File: config.mk
export PLATFORM = asap7
export DESIGN_NAME = multicycle_main_controller
export DESIGN_NICKNAME = d
export VERILOG_FILES = /design/src/rtl/riscv_ctrl_pkg.sv /design/src/rtl/retire_counter.sv /design/src/rtl/multicycle_main_controller.sv
export SDC_FILE = /design/constraint.sdc
export NUM_CORES = 1
export LEC_CHECK = 0
export BUFFER_PORTS_ARGS = -buffer_cell BUFx3_ASAP7_75t_R
export CAP_MARGIN = 25
export CORE_MARGIN = 1.5
export CORE_UTILIZATION = 25
export CORNER = BC
export DETAILED_ROUTE_END_ITERATION = 10
export PLACE_DENSITY = 0.49
export SYNTH_ARGS = -nofsm -noshare
export SYNTH_HDL_FRONTEND = slang
export SYNTH_SLANG_ARGS = --single-unit
File: constraint.sdc
# times in ps, capacitances in fF
create_clock -name clk -period 320 [get_ports clk]
set_clock_uncertainty 15 [all_clocks]
set_input_delay 16 -clock clk [delete_from_list [all_inputs] [get_ports clk]]
set_output_delay 16 -clock clk [all_outputs]
set_load 2 [all_outputs]
File: src/rtl/riscv_ctrl_pkg.sv
// Shared encodings for the Simple RISC-V multi-cycle control path:
// FSM states, major opcodes and the ALUOp codes handed to the ALU control decoder.
package riscv_ctrl_pkg;

    typedef enum logic [2:0] {
        StIdle   = 3'd0,
        StFetch  = 3'd1,
        StDecode = 3'd2,
        StExec   = 3'd3,
        StMem    = 3'd4,
        StWb     = 3'd5,
        StTrap   = 3'd7
    } ctrl_state_e;

    localparam logic [6:0] OP_RTYPE  = 7'b0110011;
    localparam logic [6:0] OP_IALU   = 7'b0010011;
    localparam logic [6:0] OP_LOAD   = 7'b0000011;
    localparam logic [6:0] OP_STORE  = 7'b0100011;
    localparam logic [6:0] OP_BRANCH = 7'b1100011;

    localparam logic [1:0] ALUOP_ADD   = 2'b00;
    localparam logic [1:0] ALUOP_BEQ   = 2'b01;
    localparam logic [1:0] ALUOP_FUNCT = 2'b10;

    function automatic logic is_legal_op(input logic [6:0] op);
        return (op == OP_RTYPE) || (op == OP_IALU) || (op == OP_LOAD) ||
               (op == OP_STORE) || (op == OP_BRANCH);
    endfunction

    function automatic logic is_mem_op(input logic [6:0] op);
        return (op == OP_LOAD) || (op == OP_STORE);
    endfunction

endpackage

File: src/rtl/retire_counter.sv
// Free-running retired-instruction counter: increments when en_i is high,
// wraps modulo 2^CNT_W, cleared asynchronously by rst_ni.
module retire_counter #(
    parameter int unsigned CNT_W = 32
) (
    input  logic             clk_i,
    input  logic             rst_ni,
    input  logic             en_i,
    output logic [CNT_W-1:0] count_o
);

    logic [CNT_W-1:0] count_q;
    logic [CNT_W-1:0] count_d;

    always_comb begin
        count_d = count_q;
        if (en_i) begin
            count_d = count_q + CNT_W'(1);
        end
    end

    always_ff @(posedge clk_i or negedge rst_ni) begin
        if (!rst_ni) begin
            count_q <= '0;
        end else begin
            count_q <= count_d;
        end
    end

    assign count_o = count_q;

endmodule

File: src/rtl/multicycle_main_controller.sv
// Multi-cycle main control FSM: sequences FETCH/DECODE/EXEC/MEM/WB, drives the
// datapath strobes from the current state and latched opcode, and counts retirements.
module multicycle_main_controller
    import riscv_ctrl_pkg::*;
#(
    parameter int unsigned CNT_W = 32
) (
    input  logic             clk,
    input  logic             rst_n,
    input  logic [6:0]       opcode,
    input  logic             zero,
    input  logic             mem_ready,
    output logic             mem_req,
    output logic             mem_read,
    output logic             mem_write,
    output logic             iord,
    output logic             ir_write,
    output logic             pc_write,
    output logic             pc_src,
    output logic [1:0]       alu_op,
    output logic             alu_src,
    output logic             funct7_mask,
    output logic             reg_write,
    output logic             mem_to_reg,
    output logic [2:0]       state,
    output logic             illegal,
    output logic [CNT_W-1:0] instr_count
);

    ctrl_state_e state_q, state_d;
    logic [6:0]  op_q, op_d;
    logic        illegal_q, illegal_d;
    logic        retire;

    always_comb begin
        state_d   = state_q;
        op_d      = op_q;
        illegal_d = illegal_q;
        retire    = 1'b0;

        case (state_q)
            StIdle: begin
                state_d = StFetch;
            end
            StFetch: begin
                if (mem_ready) begin
                    state_d = StDecode;
                end
            end
            StDecode: begin
                op_d    = opcode;
                state_d = is_legal_op(opcode) ? StExec : StTrap;
            end
            StExec: begin
                if (op_q == OP_BRANCH) begin
                    state_d = StFetch;
                    retire  = 1'b1;
                end else if (is_mem_op(op_q)) begin
                    state_d = StMem;
                end else if ((op_q == OP_RTYPE) || (op_q == OP_IALU)) begin
                    state_d = StWb;
                end else begin
                    state_d = StTrap;
                end
            end
            StMem: begin
                if (mem_ready) begin
                    if (op_q == OP_LOAD) begin
                        state_d = StWb;
                    end else begin
                        state_d = StFetch;
                        retire  = 1'b1;
                    end
                end
            end
            StWb: begin
                state_d = StFetch;
                retire  = 1'b1;
            end
            StTrap: begin
                state_d = StTrap;
            end
            default: begin
                state_d = StIdle;
            end
        endcase

        // Flag is sticky from the edge that enters TRAP until reset.
        if (state_d == StTrap) begin
            illegal_d = 1'b1;
        end
    end

    always_ff @(posedge clk or negedge rst_n) begin
        if (!rst_n) begin
            state_q   <= StIdle;
            op_q      <= '0;
            illegal_q <= 1'b0;
        end else begin
            state_q   <= state_d;
            op_q      <= op_d;
            illegal_q <= illegal_d;
        end
    end

    // Decoded from state_q so reset drops every strobe without waiting for a clock.
    always_comb begin
        mem_req     = 1'b0;
        mem_read    = 1'b0;
        mem_write   = 1'b0;
        iord        = 1'b0;
        ir_write    = 1'b0;
        pc_write    = 1'b0;
        pc_src      = 1'b0;
        alu_op      = ALUOP_ADD;
        alu_src     = 1'b0;
        funct7_mask = 1'b0;
        reg_write   = 1'b0;
        mem_to_reg  = 1'b0;

        case (state_q)
            StFetch: begin
                mem_req  = 1'b1;
                mem_read = 1'b1;
                if (mem_ready) begin
                    ir_write = 1'b1;
                    pc_write = 1'b1;
                end
            end
            StExec: begin
                if (op_q == OP_RTYPE) begin
                    alu_op = ALUOP_FUNCT;
                end else if (op_q == OP_IALU) begin
                    alu_op      = ALUOP_FUNCT;
                    alu_src     = 1'b1;
                    funct7_mask = 1'b1;
                end else if (is_mem_op(op_q)) begin
                    alu_src = 1'b1;
                end else if (op_q == OP_BRANCH) begin
                    alu_op   = ALUOP_BEQ;
                    pc_src   = 1'b1;
                    pc_write = zero;
                end
            end
            StMem: begin
                mem_req   = 1'b1;
                iord      = 1'b1;
                mem_read  = (op_q == OP_LOAD);
                mem_write = (op_q == OP_STORE);
            end
            StWb: begin
                reg_write  = 1'b1;
                mem_to_reg = (op_q == OP_LOAD);
            end
            default: begin
            end
        endcase
    end

    retire_counter #(
        .CNT_W(CNT_W)
    ) u_retire_counter (
        .clk_i  (clk),
        .rst_ni (rst_n),
        .en_i   (retire),
        .count_o(instr_count)
    );

    assign state   = state_q;
    assign illegal = illegal_q;

endmodule

==> out/results.md, run 1 <==
Run status
* result of the run: finished, final reports clean

Worst setup path
* cells traversed along the worst timing path: OR4x2 -> OR4x2 -> OR2x6 -> OR5x1 -> OR4x1 -> XNOR2x1
* launch point of the critical path: u_retire_counter.count_o[1]
* data arrival time at the worst-slack endpoint: 290 ps
* endpoint of the worst-slack reg-to-reg timing path: u_retire_counter.count_o[25]
* Worst EP required: 334 ps
* CP bufs+invs: 0
* standard cell with the maximum stage delay on the critical path: DFFASRHQNx1_ASAP7_75t_R
* maximum single-stage delay on the critical path: 55 ps
* most prevalent standard cell on the critical path: OR4x2_ASAP7_75t_R
* launch point of the worst reg-to-reg path: u_retire_counter.count_o[1]
* crit start category: flop
* type of the setup path with the least slack: flop to flop
* Top delay family on crit path: simple AND/OR/NAND/NOR gates
* element type at the critical path end: flop
* cell depth of the worst flop-to-flop path: 6
* total number of cells along the worst setup path: 6
* Max FO, Critical Path: 7
* CP Capture Point: u_retire_counter.count_o[25]
* setup slack, reg-to-reg: 45 ps

Layout
* area added between synthesis and finish: 32.6%
* number of antenna diodes: 0
* # nets final: 371
* share of post-route cells with drive strength above 1: 41.4%

Clock tree
* Clk pin slew, worst setup/hold paths: 17 ps
* Sink Count: 43
* H-tree lvl count: 2
* maximum buffer depth of the clock tree: 2
* quantity of hold-fixing buffers added after cts: 20
* Clk Tree Root Cell: BUFx4_ASAP7_75t_R
* CTS tree: built
* TritonCTS buffer count: 5
* post-CTS repair timing setup buffer count: 0
* worst-skew pair later-pin latency: 42 ps
* Gates resized, CTS repair: 0

Global route
* largest net degree at the start of global routing: 44
* wire length of the first global-routing pass: 1260 um
* Overall Global Routing Usage: 4.32%
* via count of the first global-routing pass: 2,450
* total overflow reported by the global router: 0

Timing
* Tightest Pin Transition: 148 ps
* number of max-slew violations in the final report: 0
* unrepaired setup endpoints after global routing: no
* final number of setup-violating endpoints: 0
* maximum operating frequency: 3.63 GHz
* worst max-slew margin expressed relative to the limit: 53.6%
* final critical path time including I/O delays and setup: 275 ps
* final sum of negative setup slack: 0 ps
* share of the cycle needed by the critical path after routing: 86.1%
* final hold vios: 0

Synthesis
* number of synthesized register bits: 43
* yosys synthesis warning count: 1
* gate count of the mapped netlist: 239
* Post-Syn Area per Cell: 0.147 sq um
* Syn Std Cell Area: 35.0 sq um
* sequential share of the synthesized area: 46.5%
* number of distinct library cell variants in the gate-level netlist after synthesis: 31

Power and ir drop
* total design power: 0.716 mW
* combinational fraction of design power: 44.4%
* Cell Int Power: 0.439 mW
* part of the total power dissipated in sequential elements: 36.5%
* switch share: 38.7%
* total net switching power: 0.277 mW
* Max rail drop VDD: 3.57 mV
* total power divided by cell area: 15,400 nW/um^2
* leakage power figure: 25.6 nW
* fraction of power consumed by the clock network: 19.1%

Drt
* remaining design rule violation count: 0
* via count normalized by instance count: 5.74
* number of antenna-violating nets in the routed design: 0
* drt pass-1 iters: 2
* M2 wire length: 309 um
* routed length on M3: 366 um
* violation count after the first detailed-routing iteration: 108
* detailed-route via count: 2,562
* routed wirelength normalized by instance count: 1.75 um
* final wirelength: 781 um
* M4 layer wire length in the routed design: 88 um

Min path
* Worst Hold Class: primary input to flop
* instance count along the most critical hold path: 5
* origin of the worst min-delay path: mem_ready

Floorplan
* # IOs: 60
* width of the die: 14.8 um
* die area: 220 sq um
* Initial Util: 25.6%
* std cell rows: 43
* Core Area: 137 sq um
* Die Y-Extent: 14.8 um

Flow run
* max cap viols: 0

Placement
* routability cong.: 0.533
* count of input and output buffers: 59
* detailed placement HPWL: 590 um

-- worst min-delay path by stage --
| stage | to | slack [ps] |
|---|---|---|
| floorplan | illegal | -16 |
| global placement | op_q[3] | 17 |
| detailed placement | op_q[3] | 17 |
| CTS | state[0] | 0.3 |
| global route | state[0] | 1 |
| finish | state[0] | 2 |
-- per-stage QoR --
stage / setup slack, ps / util [%] / hold WS (ps) / cell area (sq um) / instances
5_1_grt: 39.3 / 34.0 / 1.46 / 46.4 / 446
2_1_floorplan: 57.2 / - / -15.9 / 36.9 / 281
6_report: 44.6 / 34.0 / 1.82 / 46.4 / 446
4_1_cts: 45.5 / 34.0 / 0.280 / 46.4 / 446
3_3_place_gp: 49.4 / 32.2 / 17.3 / 44.0 / 419
3_5_place_dp: 47.0 / 32.2 / 17.3 / 44.0 / 419
-- state kept, by name, indices dropped and copies added, names as in the netlist --
signal,count
illegal,1
op_q,7
state,3
u_retire_counter.count_o,32
-- cell usage after synthesis --
cell                      n  area, sq um
INVx2_ASAP7_75t_R         1       0.0583
AND5x1_ASAP7_75t_R        3        0.350
XNOR2x2_ASAP7_75t_R      26         4.17
OR3x2_ASAP7_75t_R         2        0.204
NOR2x1_ASAP7_75t_R        8        0.700
XNOR2x1_ASAP7_75t_R       3        0.525
AND2x2_ASAP7_75t_R        8        0.700
TIEHIx1_ASAP7_75t_R       1       0.0437
BUFx2_ASAP7_75t_R         9        0.656
AND3x1_ASAP7_75t_R        9        0.787
DFFASRHQNx1_ASAP7_75t_R  43         16.3
OA21x2_ASAP7_75t_R        7        0.714
AO33x2_ASAP7_75t_R        1        0.146
OR2x6_ASAP7_75t_R         1        0.175
BUFx3_ASAP7_75t_R         1       0.0875
OR3x4_ASAP7_75t_R         3        0.394
AND4x1_ASAP7_75t_R        3        0.306
AOI211x1_ASAP7_75t_R      1        0.175
AOI21x1_ASAP7_75t_R       1        0.117
AO221x1_ASAP7_75t_R       1        0.146
OAI21x1_ASAP7_75t_R       3        0.350
OA211x2_ASAP7_75t_R       1        0.117
OR2x2_ASAP7_75t_R         3        0.262
AND5x2_ASAP7_75t_R        1        0.292
OR5x1_ASAP7_75t_R         5        0.583
OR4x1_ASAP7_75t_R        19         1.94
INVx1_ASAP7_75t_R        46         2.01
OR3x1_ASAP7_75t_R         9        0.787
AO21x1_ASAP7_75t_R        9        0.787
NAND2x1_ASAP7_75t_R       5        0.437
OR4x2_ASAP7_75t_R         6        0.700
-- worst reg2reg max path, stage by stage, from the launching register on --
cell	delay (ps)
DFFASRHQNx1_ASAP7_75t_R	55
OR4x2_ASAP7_75t_R	45
OR4x2_ASAP7_75t_R	41
OR2x6_ASAP7_75t_R	25
OR5x1_ASAP7_75t_R	40
OR4x1_ASAP7_75t_R	33
XNOR2x1_ASAP7_75t_R	10
-- layout make-up --
type | count | area [sq um]
Tie cell | 43 | 1.88
Inverter | 47 | 2.07
Sequential cell | 43 | 16.3
Tap cell | 86 | 2.51
Fill cell | 690 | 90.3
Multi-Input combinational cell | 138 | 15.9
Clock buffer | 7 | 0.919
Timing Repair Buffer | 82 | 6.88
-- layout by cell type (no fill, tap or decap), types with 2 or more instances in the layout --
| cell type | n |
|---|---|
| AND2x2_ASAP7_75t_R | 8 |
| AND3x1_ASAP7_75t_R | 9 |
| AND4x1_ASAP7_75t_R | 3 |
| AND5x1_ASAP7_75t_R | 3 |
| AO21x1_ASAP7_75t_R | 9 |
| BUFx2_ASAP7_75t_R | 20 |
| BUFx3_ASAP7_75t_R | 62 |
| BUFx4_ASAP7_75t_R | 5 |
| DFFASRHQNx1_ASAP7_75t_R | 43 |
| INVx1_ASAP7_75t_R | 46 |
| NAND2x1_ASAP7_75t_R | 5 |
| NOR2x1_ASAP7_75t_R | 8 |
| OA21x2_ASAP7_75t_R | 7 |
| OAI21x1_ASAP7_75t_R | 3 |
| OR2x2_ASAP7_75t_R | 3 |
| OR3x1_ASAP7_75t_R | 9 |
| OR3x2_ASAP7_75t_R | 2 |
| OR3x4_ASAP7_75t_R | 3 |
| OR4x1_ASAP7_75t_R | 19 |
| OR4x2_ASAP7_75t_R | 6 |
| OR5x1_ASAP7_75t_R | 5 |
| TIEHIx1_ASAP7_75t_R | 43 |
| XNOR2x1_ASAP7_75t_R | 3 |
| XNOR2x2_ASAP7_75t_R | 26 |
-- routing by layer --
layer	share of wire [%]	GRT usage [%]	up-vias
M6	0	0	0
M2	40	9.21	1409
M4	11	2.55	30
M7	0	0	-
M3	47	8.31	136
M1	-	-	987
M5	2.2	1.04	0
-- cells by family after synthesis --
logic type      after synthesis  synth area share [%]
compound gates               24                  7.29
buf+inv                      57                  8.03
simple gates                 85                  24.6
flops                        43                  46.5
other cells                   1                 0.125
xor+xnor                     29                  13.4
-- power groups by stage --
stage	registers (mW)	logic, mW	clock network (mW)
detailed placement	0.265	0.306	0
CTS	0.261	0.320	0.140
floorplan	0.248	0.241	0
global route	0.264	0.334	0.145
global placement	0.265	0.305	0
finish	0.261	0.318	0.137
Power figures use the tool's default switching activity.
==> run 2, diff against run 1 <==
==> constraint.sdc (replaced) <==
# times in ps, capacitances in fF
create_clock -name clk -period 330 [get_ports clk]
set_clock_uncertainty 15 [all_clocks]
set_input_delay 16.5 -clock clk [delete_from_list [all_inputs] [get_ports clk]]
set_output_delay 16.5 -clock clk [all_outputs]
set_load 2 [all_outputs]
==> out/results.md, run 2 (synthesized netlist as in run 1, its figures left out) <==
Run status
* result of the run: finished, final reports clean

Placement
* count of input and output buffers: 59
* Worst Setup Slack post-DPL: 49.4 ps
* detailed placement HPWL: 581 um
* routability cong.: 0.531

Flow run
* max cap viols: 0

Power and ir drop
* total design power: 0.660 mW
* leakage power figure: 25.2 nW
* Max rail drop VDD: 2.97 mV
* total power divided by cell area: 14,300 nW/um^2

Worst setup path
* total number of cells along the worst setup path: 6
* element type at the critical path end: flop
* maximum single-stage delay on the critical path: 56 ps
* launch point of the critical path: u_retire_counter.count_o[1]
* Top delay family on crit path: simple AND/OR/NAND/NOR gates
* type of the setup path with the least slack: flop to flop
* cells traversed along the worst timing path: OR4x2 -> OR4x2 -> OR2x6 -> OR5x1 -> OR4x1 -> XNOR2x1
* standard cell with the maximum stage delay on the critical path: DFFASRHQNx1_ASAP7_75t_R
* data arrival time at the worst-slack endpoint: 296 ps
* cell depth of the worst flop-to-flop path: 6
* Max FO, Critical Path: 7
* crit start category: flop
* CP Capture Point: u_retire_counter.count_o[31]
* launch point of the worst reg-to-reg path: u_retire_counter.count_o[1]
* CP bufs+invs: 0
* most prevalent standard cell on the critical path: OR4x2_ASAP7_75t_R
* endpoint of the worst-slack reg-to-reg timing path: u_retire_counter.count_o[31]
* Worst EP required: 346 ps
* setup slack, reg-to-reg: 50 ps

Global route
* wire length of the first global-routing pass: 1260 um
* via count of the first global-routing pass: 2,481
* total overflow reported by the global router: 0
* largest net degree at the start of global routing: 44
* Overall Global Routing Usage: 4.29%

Drt
* final wirelength: 776 um
* detailed-route via count: 2,575
* via count normalized by instance count: 5.79
* violation count after the first detailed-routing iteration: 59
* number of antenna-violating nets in the routed design: 0
* routed wirelength normalized by instance count: 1.74 um
* drt pass-1 iters: 3
* remaining design rule violation count: 0

Timing
* share of the cycle needed by the critical path after routing: 85.0%
* final hold vios: 0
* maximum operating frequency: 3.57 GHz
* Worst Hold Margin: 1.36 ps
* Final Worst Setup Slack: 49.5 ps
* number of max-slew violations in the final report: 0
* final number of setup-violating endpoints: 0
* unrepaired setup endpoints after global routing: no
* Tightest Pin Transition: 142 ps
* final critical path time including I/O delays and setup: 280 ps
* worst max-slew margin expressed relative to the limit: 55.5%
* final sum of negative setup slack: 0 ps

Layout
* # nets final: 370
* number of antenna diodes: 0
* Fillers: 688
* share of post-route cells with drive strength above 1: 41.2%
* area added between synthesis and finish: 31.6%
* most frequent cells in the layout: 61 x BUFx3_ASAP7_75t_R, 46 x INVx1_ASAP7_75t_R, 43 x DFFASRHQNx1_ASAP7_75t_R, 43 x TIEHIx1_ASAP7_75t_R, 26 x XNOR2x2_ASAP7_75t_R
* flip-flop count of the largest register, all copies and words added: 32
* Util after Layout: 33.7%
* most common cell after layout, fill and taps aside: BUFx3_ASAP7_75t_R

Clock tree
* Clk Tree Root Cell: BUFx4_ASAP7_75t_R
* TritonCTS buffer count: 5
* worst-skew pair later-pin latency: 43 ps
* Clk pin slew, worst setup/hold paths: 19 ps
* Sink Count: 43
* maximum buffer depth of the clock tree: 2
* CTS tree: built
* H-tree lvl count: 2

Floorplan
* Core Area: 137 sq um
* # IOs: 60
* std cell rows: 43
* Die Y-Extent: 14.8 um
* width of the die: 14.8 um
* die area: 220 sq um
* Initial Util: 25.6%

Min path
* Worst Hold Class: primary input to flop

[run 2: cell count changes in the layout (fill, tap and decap cells not counted)]
cell,delta
BUFx3_ASAP7_75t_R,-1
BUFx2_ASAP7_75t_R,+1
INVx3_ASAP7_75t_R,+1
BUFx12_ASAP7_75t_R,-1
BUFx8_ASAP7_75t_R,-1
[run 2: tightest hold or removal path, delay by kind of cell]
family | cells | cell delay (ps)
AO/OA/AOI/OAI | 1 | 14
buffers and inverters | 2 | 24
AND/OR/NAND/NOR | 2 | 16
[run 2: metal layers]
metal  vias up  part of all wire, %  wire [um]  GRT usage [%]
M1         985                    -          -              -
M2        1432                   41        319           9.48
M3         129                   47        368           8.30
M4          29                  9.7         75           2.32
M5           0                  1.7         13          0.837
M6           0                    0          0              0
M7           -                    0          0              0
[run 2: worst min-delay path by stage]
stage | start | endpoint | slack [ps] | cells past startpoint
final | mem_ready | state[0] | 1 | 5
after global routing | mem_ready | state[0] | 2 | 5
after CTS | mem_ready | state[0] | 0.1 | 5
after detailed placement | opcode[3] | op_q[3] | 18 | 2
after global placement | opcode[3] | op_q[3] | 18 | 2
after floorplan | rst_n | illegal | -15 | 0
[run 2: what timing repair did]
| item | in CTS | in global routing |
|---|---|---|
| resized for setup | 0 | 0 |
| hold endpoints to repair | 52 | 0 |
| hold buffers | 20 | 0 |
| setup buffers | 0 | 0 |
[run 2: area by class of cell]
type	count	area, sq um	share of cell area [%]
Inverter	47	2.07	4.49
Timing Repair Buffer	81	6.79	14.7
Tap cell	86	2.51	5.44
Clock inverter	1	0.0729	0.158
Sequential cell	43	16.3	35.4
Tie cell	43	1.88	4.08
Multi-Input combinational cell	138	15.9	34.4
Clock buffer	6	0.583	1.27
[run 2: power breakdown]
part | internal (mW) | total [mW] | switching [mW]
Clock | 0.0420 | 0.105 | 0.0626
Combinational | 0.148 | 0.296 | 0.149
Sequential | 0.204 | 0.259 | 0.0543
[run 2: through the flow]
stage               std cells  instance area (sq um)
floorplan                 281                   36.9
global placement          418                   44.0
detailed placement        418                   44.0
CTS                       445                   46.1
global route              445                   46.1
finish                    445                   46.1
==> run 3, diff against run 2 <==
--- a/config.mk
+++ b/config.mk
@@ -11,7 +11,7 @@
 export CORE_UTILIZATION = 25
 export CORNER = BC
 export DETAILED_ROUTE_END_ITERATION = 10
-export PLACE_DENSITY = 0.49
+export PLACE_DENSITY = 0.5
 export SYNTH_ARGS = -nofsm -noshare
 export SYNTH_HDL_FRONTEND = slang
 export SYNTH_SLANG_ARGS = --single-unit
==> constraint.sdc (replaced) <==
# times in ps, capacitances in fF
create_clock -name clk -period 230 [get_ports clk]
set_clock_uncertainty 15 [all_clocks]
set_input_delay 11.5 -clock clk [delete_from_list [all_inputs] [get_ports clk]]
set_output_delay 11.5 -clock clk [all_outputs]
set_load 2 [all_outputs]
==> out/results.md, run 3 (synthesized netlist as in run 1, its figures left out) <==
Power and ir drop
* leakage power figure: 31.0 nW
* switch share: 37.0%
* combinational fraction of design power: 55.1%
* total net switching power: 0.430 mW
* total design power: 1.16 mW
* Cell Int Power: 0.731 mW
* Max rail drop VDD: 5.67 mV
* fraction of power consumed by the clock network: 16.0%
* part of the total power dissipated in sequential elements: 28.9%
* total power divided by cell area: 22,800 nW/um^2

Drt
* remaining design rule violation count: 0
* number of antenna-violating nets in the routed design: 0
* final wirelength: 832 um
* routed length on M3: 385 um
* routed wirelength normalized by instance count: 1.68 um
* violation count after the first detailed-routing iteration: 58
* M4 layer wire length in the routed design: 76 um
* via count normalized by instance count: 5.71
* M2 wire length: 353 um
* drt pass-1 iters: 2
* detailed-route via count: 2,820

Placement
* detailed placement HPWL: 618 um
* count of input and output buffers: 59
* routability cong.: 0.511
* placed instance count: 449
* total placed instance area: 46.9 sq um

Layout
* storage element area: 16.3 sq um
* # nets final: 418
* share of post-route cells with drive strength above 1: 48.8%
* design area: 51.0 sq um
* most common cell after layout, fill and taps aside: BUFx3_ASAP7_75t_R
* footprint of the multi-input gates: 16.0 sq um
* number of cells in the finished layout apart from fillers: 494
* most frequent cells in the layout: 100 x BUFx3_ASAP7_75t_R, 46 x INVx1_ASAP7_75t_R, 43 x DFFASRHQNx1_ASAP7_75t_R, 43 x TIEHIx1_ASAP7_75t_R, 26 x XNOR2x2_ASAP7_75t_R
* Fillers: 729
* flip-flop count of the largest register, all copies and words added: 32
* area added between synthesis and finish: 45.5%
* number of antenna diodes: 0

Global route
* largest net degree at the start of global routing: 44
* M4 Use GR: 2.32%
* highest-utilization routing layer at the global route stage: M2
* total overflow reported by the global router: 0
* global-route M2 utilization: 10.5%
* wire length of the first global-routing pass: 1350 um
* GRT M3 Usage: 8.80%
* Overall Global Routing Usage: 4.62%
* via count of the first global-routing pass: 2,618

Floorplan
* die area: 220 sq um
* Core Area: 137 sq um
* # IOs: 60
* Die Y-Extent: 14.8 um
* width of the die: 14.8 um
* std cell rows: 43
* Initial Util: 25.6%

Flow run
* max cap viols: 0

Run status
* result of the run: finished, violations left
* violated checks: negative hold slack, negative setup slack

Worst setup path
* standard cell with the maximum stage delay on the critical path: DFFASRHQNx1_ASAP7_75t_R
* crit start category: flop
* Top delay family on crit path: simple AND/OR/NAND/NOR gates
* cells traversed along the worst timing path: OR4x1 -> OR4x1 -> OR2x2 -> OR4x2 -> OR5x1 -> XNOR2x2
* type of the setup path with the least slack: flop to flop
* element type at the critical path end: flop
* data arrival time at the worst-slack endpoint: 262 ps
* CP bufs+invs: 0
* Worst EP required: 246 ps
* most prevalent standard cell on the critical path: OR4x1_ASAP7_75t_R
* Max FO, Critical Path: 8
* maximum single-stage delay on the critical path: 45 ps

Timing
* maximum operating frequency: 4.06 GHz
* Final Worst Setup Slack: -16.5 ps
* share of the cycle needed by the critical path after routing: 107%
* Tightest Pin Transition: 157 ps
* worst max-slew margin expressed relative to the limit: 51.0%
* number of max-slew violations in the final report: 0
* final critical path time including I/O delays and setup: 246 ps
* final number of setup-violating endpoints: 31
* Worst Hold Margin: -5.42 ps
* unrepaired setup endpoints after global routing: yes
* final hold vios: 10

Clock tree
* Sink Count: 43
* Clk Tree Root Cell: BUFx4_ASAP7_75t_R
* maximum buffer depth of the clock tree: 2
* worst-skew pair later-pin latency: 43 ps
* Clk pin slew, worst setup/hold paths: 19 ps
* H-tree lvl count: 2
* CTS tree: built
* TritonCTS buffer count: 5

Min path
* Worst Hold Class: primary input to asynchronous set/reset pin

run 3: changes by cell type in the layout (fill, tap and decap cells not counted), sizes merged:
cell	before	now
BUF	87	136
run 3: final timing paths:
| path | slack [ps] | cells after the start | startpoint | to |
|---|---|---|---|---|
| max | -16 | 6 | u_retire_counter.count_o[9] | u_retire_counter.count_o[24] |
| min | -5 | 3 | rst_n | state[0] |
| max reg2reg | -16 | 6 | u_retire_counter.count_o[9] | u_retire_counter.count_o[24] |
| min reg2reg | 30 | 2 | u_retire_counter.count_o[31] | u_retire_counter.count_o[31] |
| max in group asynchronous | 165 | 3 | rst_n | u_retire_counter.count_o[17] |
| min in group clk | 2 | 6 | opcode[5] | op_q[5] |
run 3: final cells by class:
cell class              instances  area share, %
clock inverters                 1          0.172
well taps                      86           4.92
inverters                      47           4.06
tie cells                      43           3.69
flip-flops and latches         43           32.0
repair buffers                129           22.2
multi-input cells             138           31.4
clock buffers                   7           1.60
run 3: worst register-to-register path, stage delays in order, from the launching register on:
cell                     delay, ps
DFFASRHQNx1_ASAP7_75t_R         45
OR4x1_ASAP7_75t_R               31
OR4x1_ASAP7_75t_R               27
OR2x2_ASAP7_75t_R               20
OR4x2_ASAP7_75t_R               41
OR5x1_ASAP7_75t_R               35
XNOR2x2_ASAP7_75t_R             21
run 3: what timing repair did:
item | in CTS | in global routing
endpoints found under the setup margin | 23 | 35
hold buffers | 23 | 0
gates cloned | 2 | 0
gates resized for setup | 6 | 2
setup buffers | 8 | 4
pin swaps | 27 | 15
hold endpoints to repair | 53 | 0
run 3: power groups by stage:
stage	combinational, mW	sequential (mW)	clock (mW)
2_1_floorplan	0.343	0.346	0
3_3_place_gp	0.556	0.342	0
3_5_place_dp	0.556	0.342	0
4_1_cts	0.623	0.336	0.188
5_1_grt	0.672	0.339	0.196
6_report	0.639	0.336	0.185
run 3: routing by layer:
layer	vias up	part of all wire, %
M5	0	1.9
M2	1563	42
M3	147	46
M6	0	0
M4	27	9.1
M7	-	0
M1	1083	-
run 3: per-stage QoR:
step	utilization [%]	worst slack (ps)	setup TNS (ps)
finish	37.3	-16.5	-265
global route	37.3	-21.3	-468
CTS	37.0	-18.5	-265
detailed placement	34.3	-19.1	-172
global placement	34.3	-17.0	-150
floorplan	-	-32.4	-337
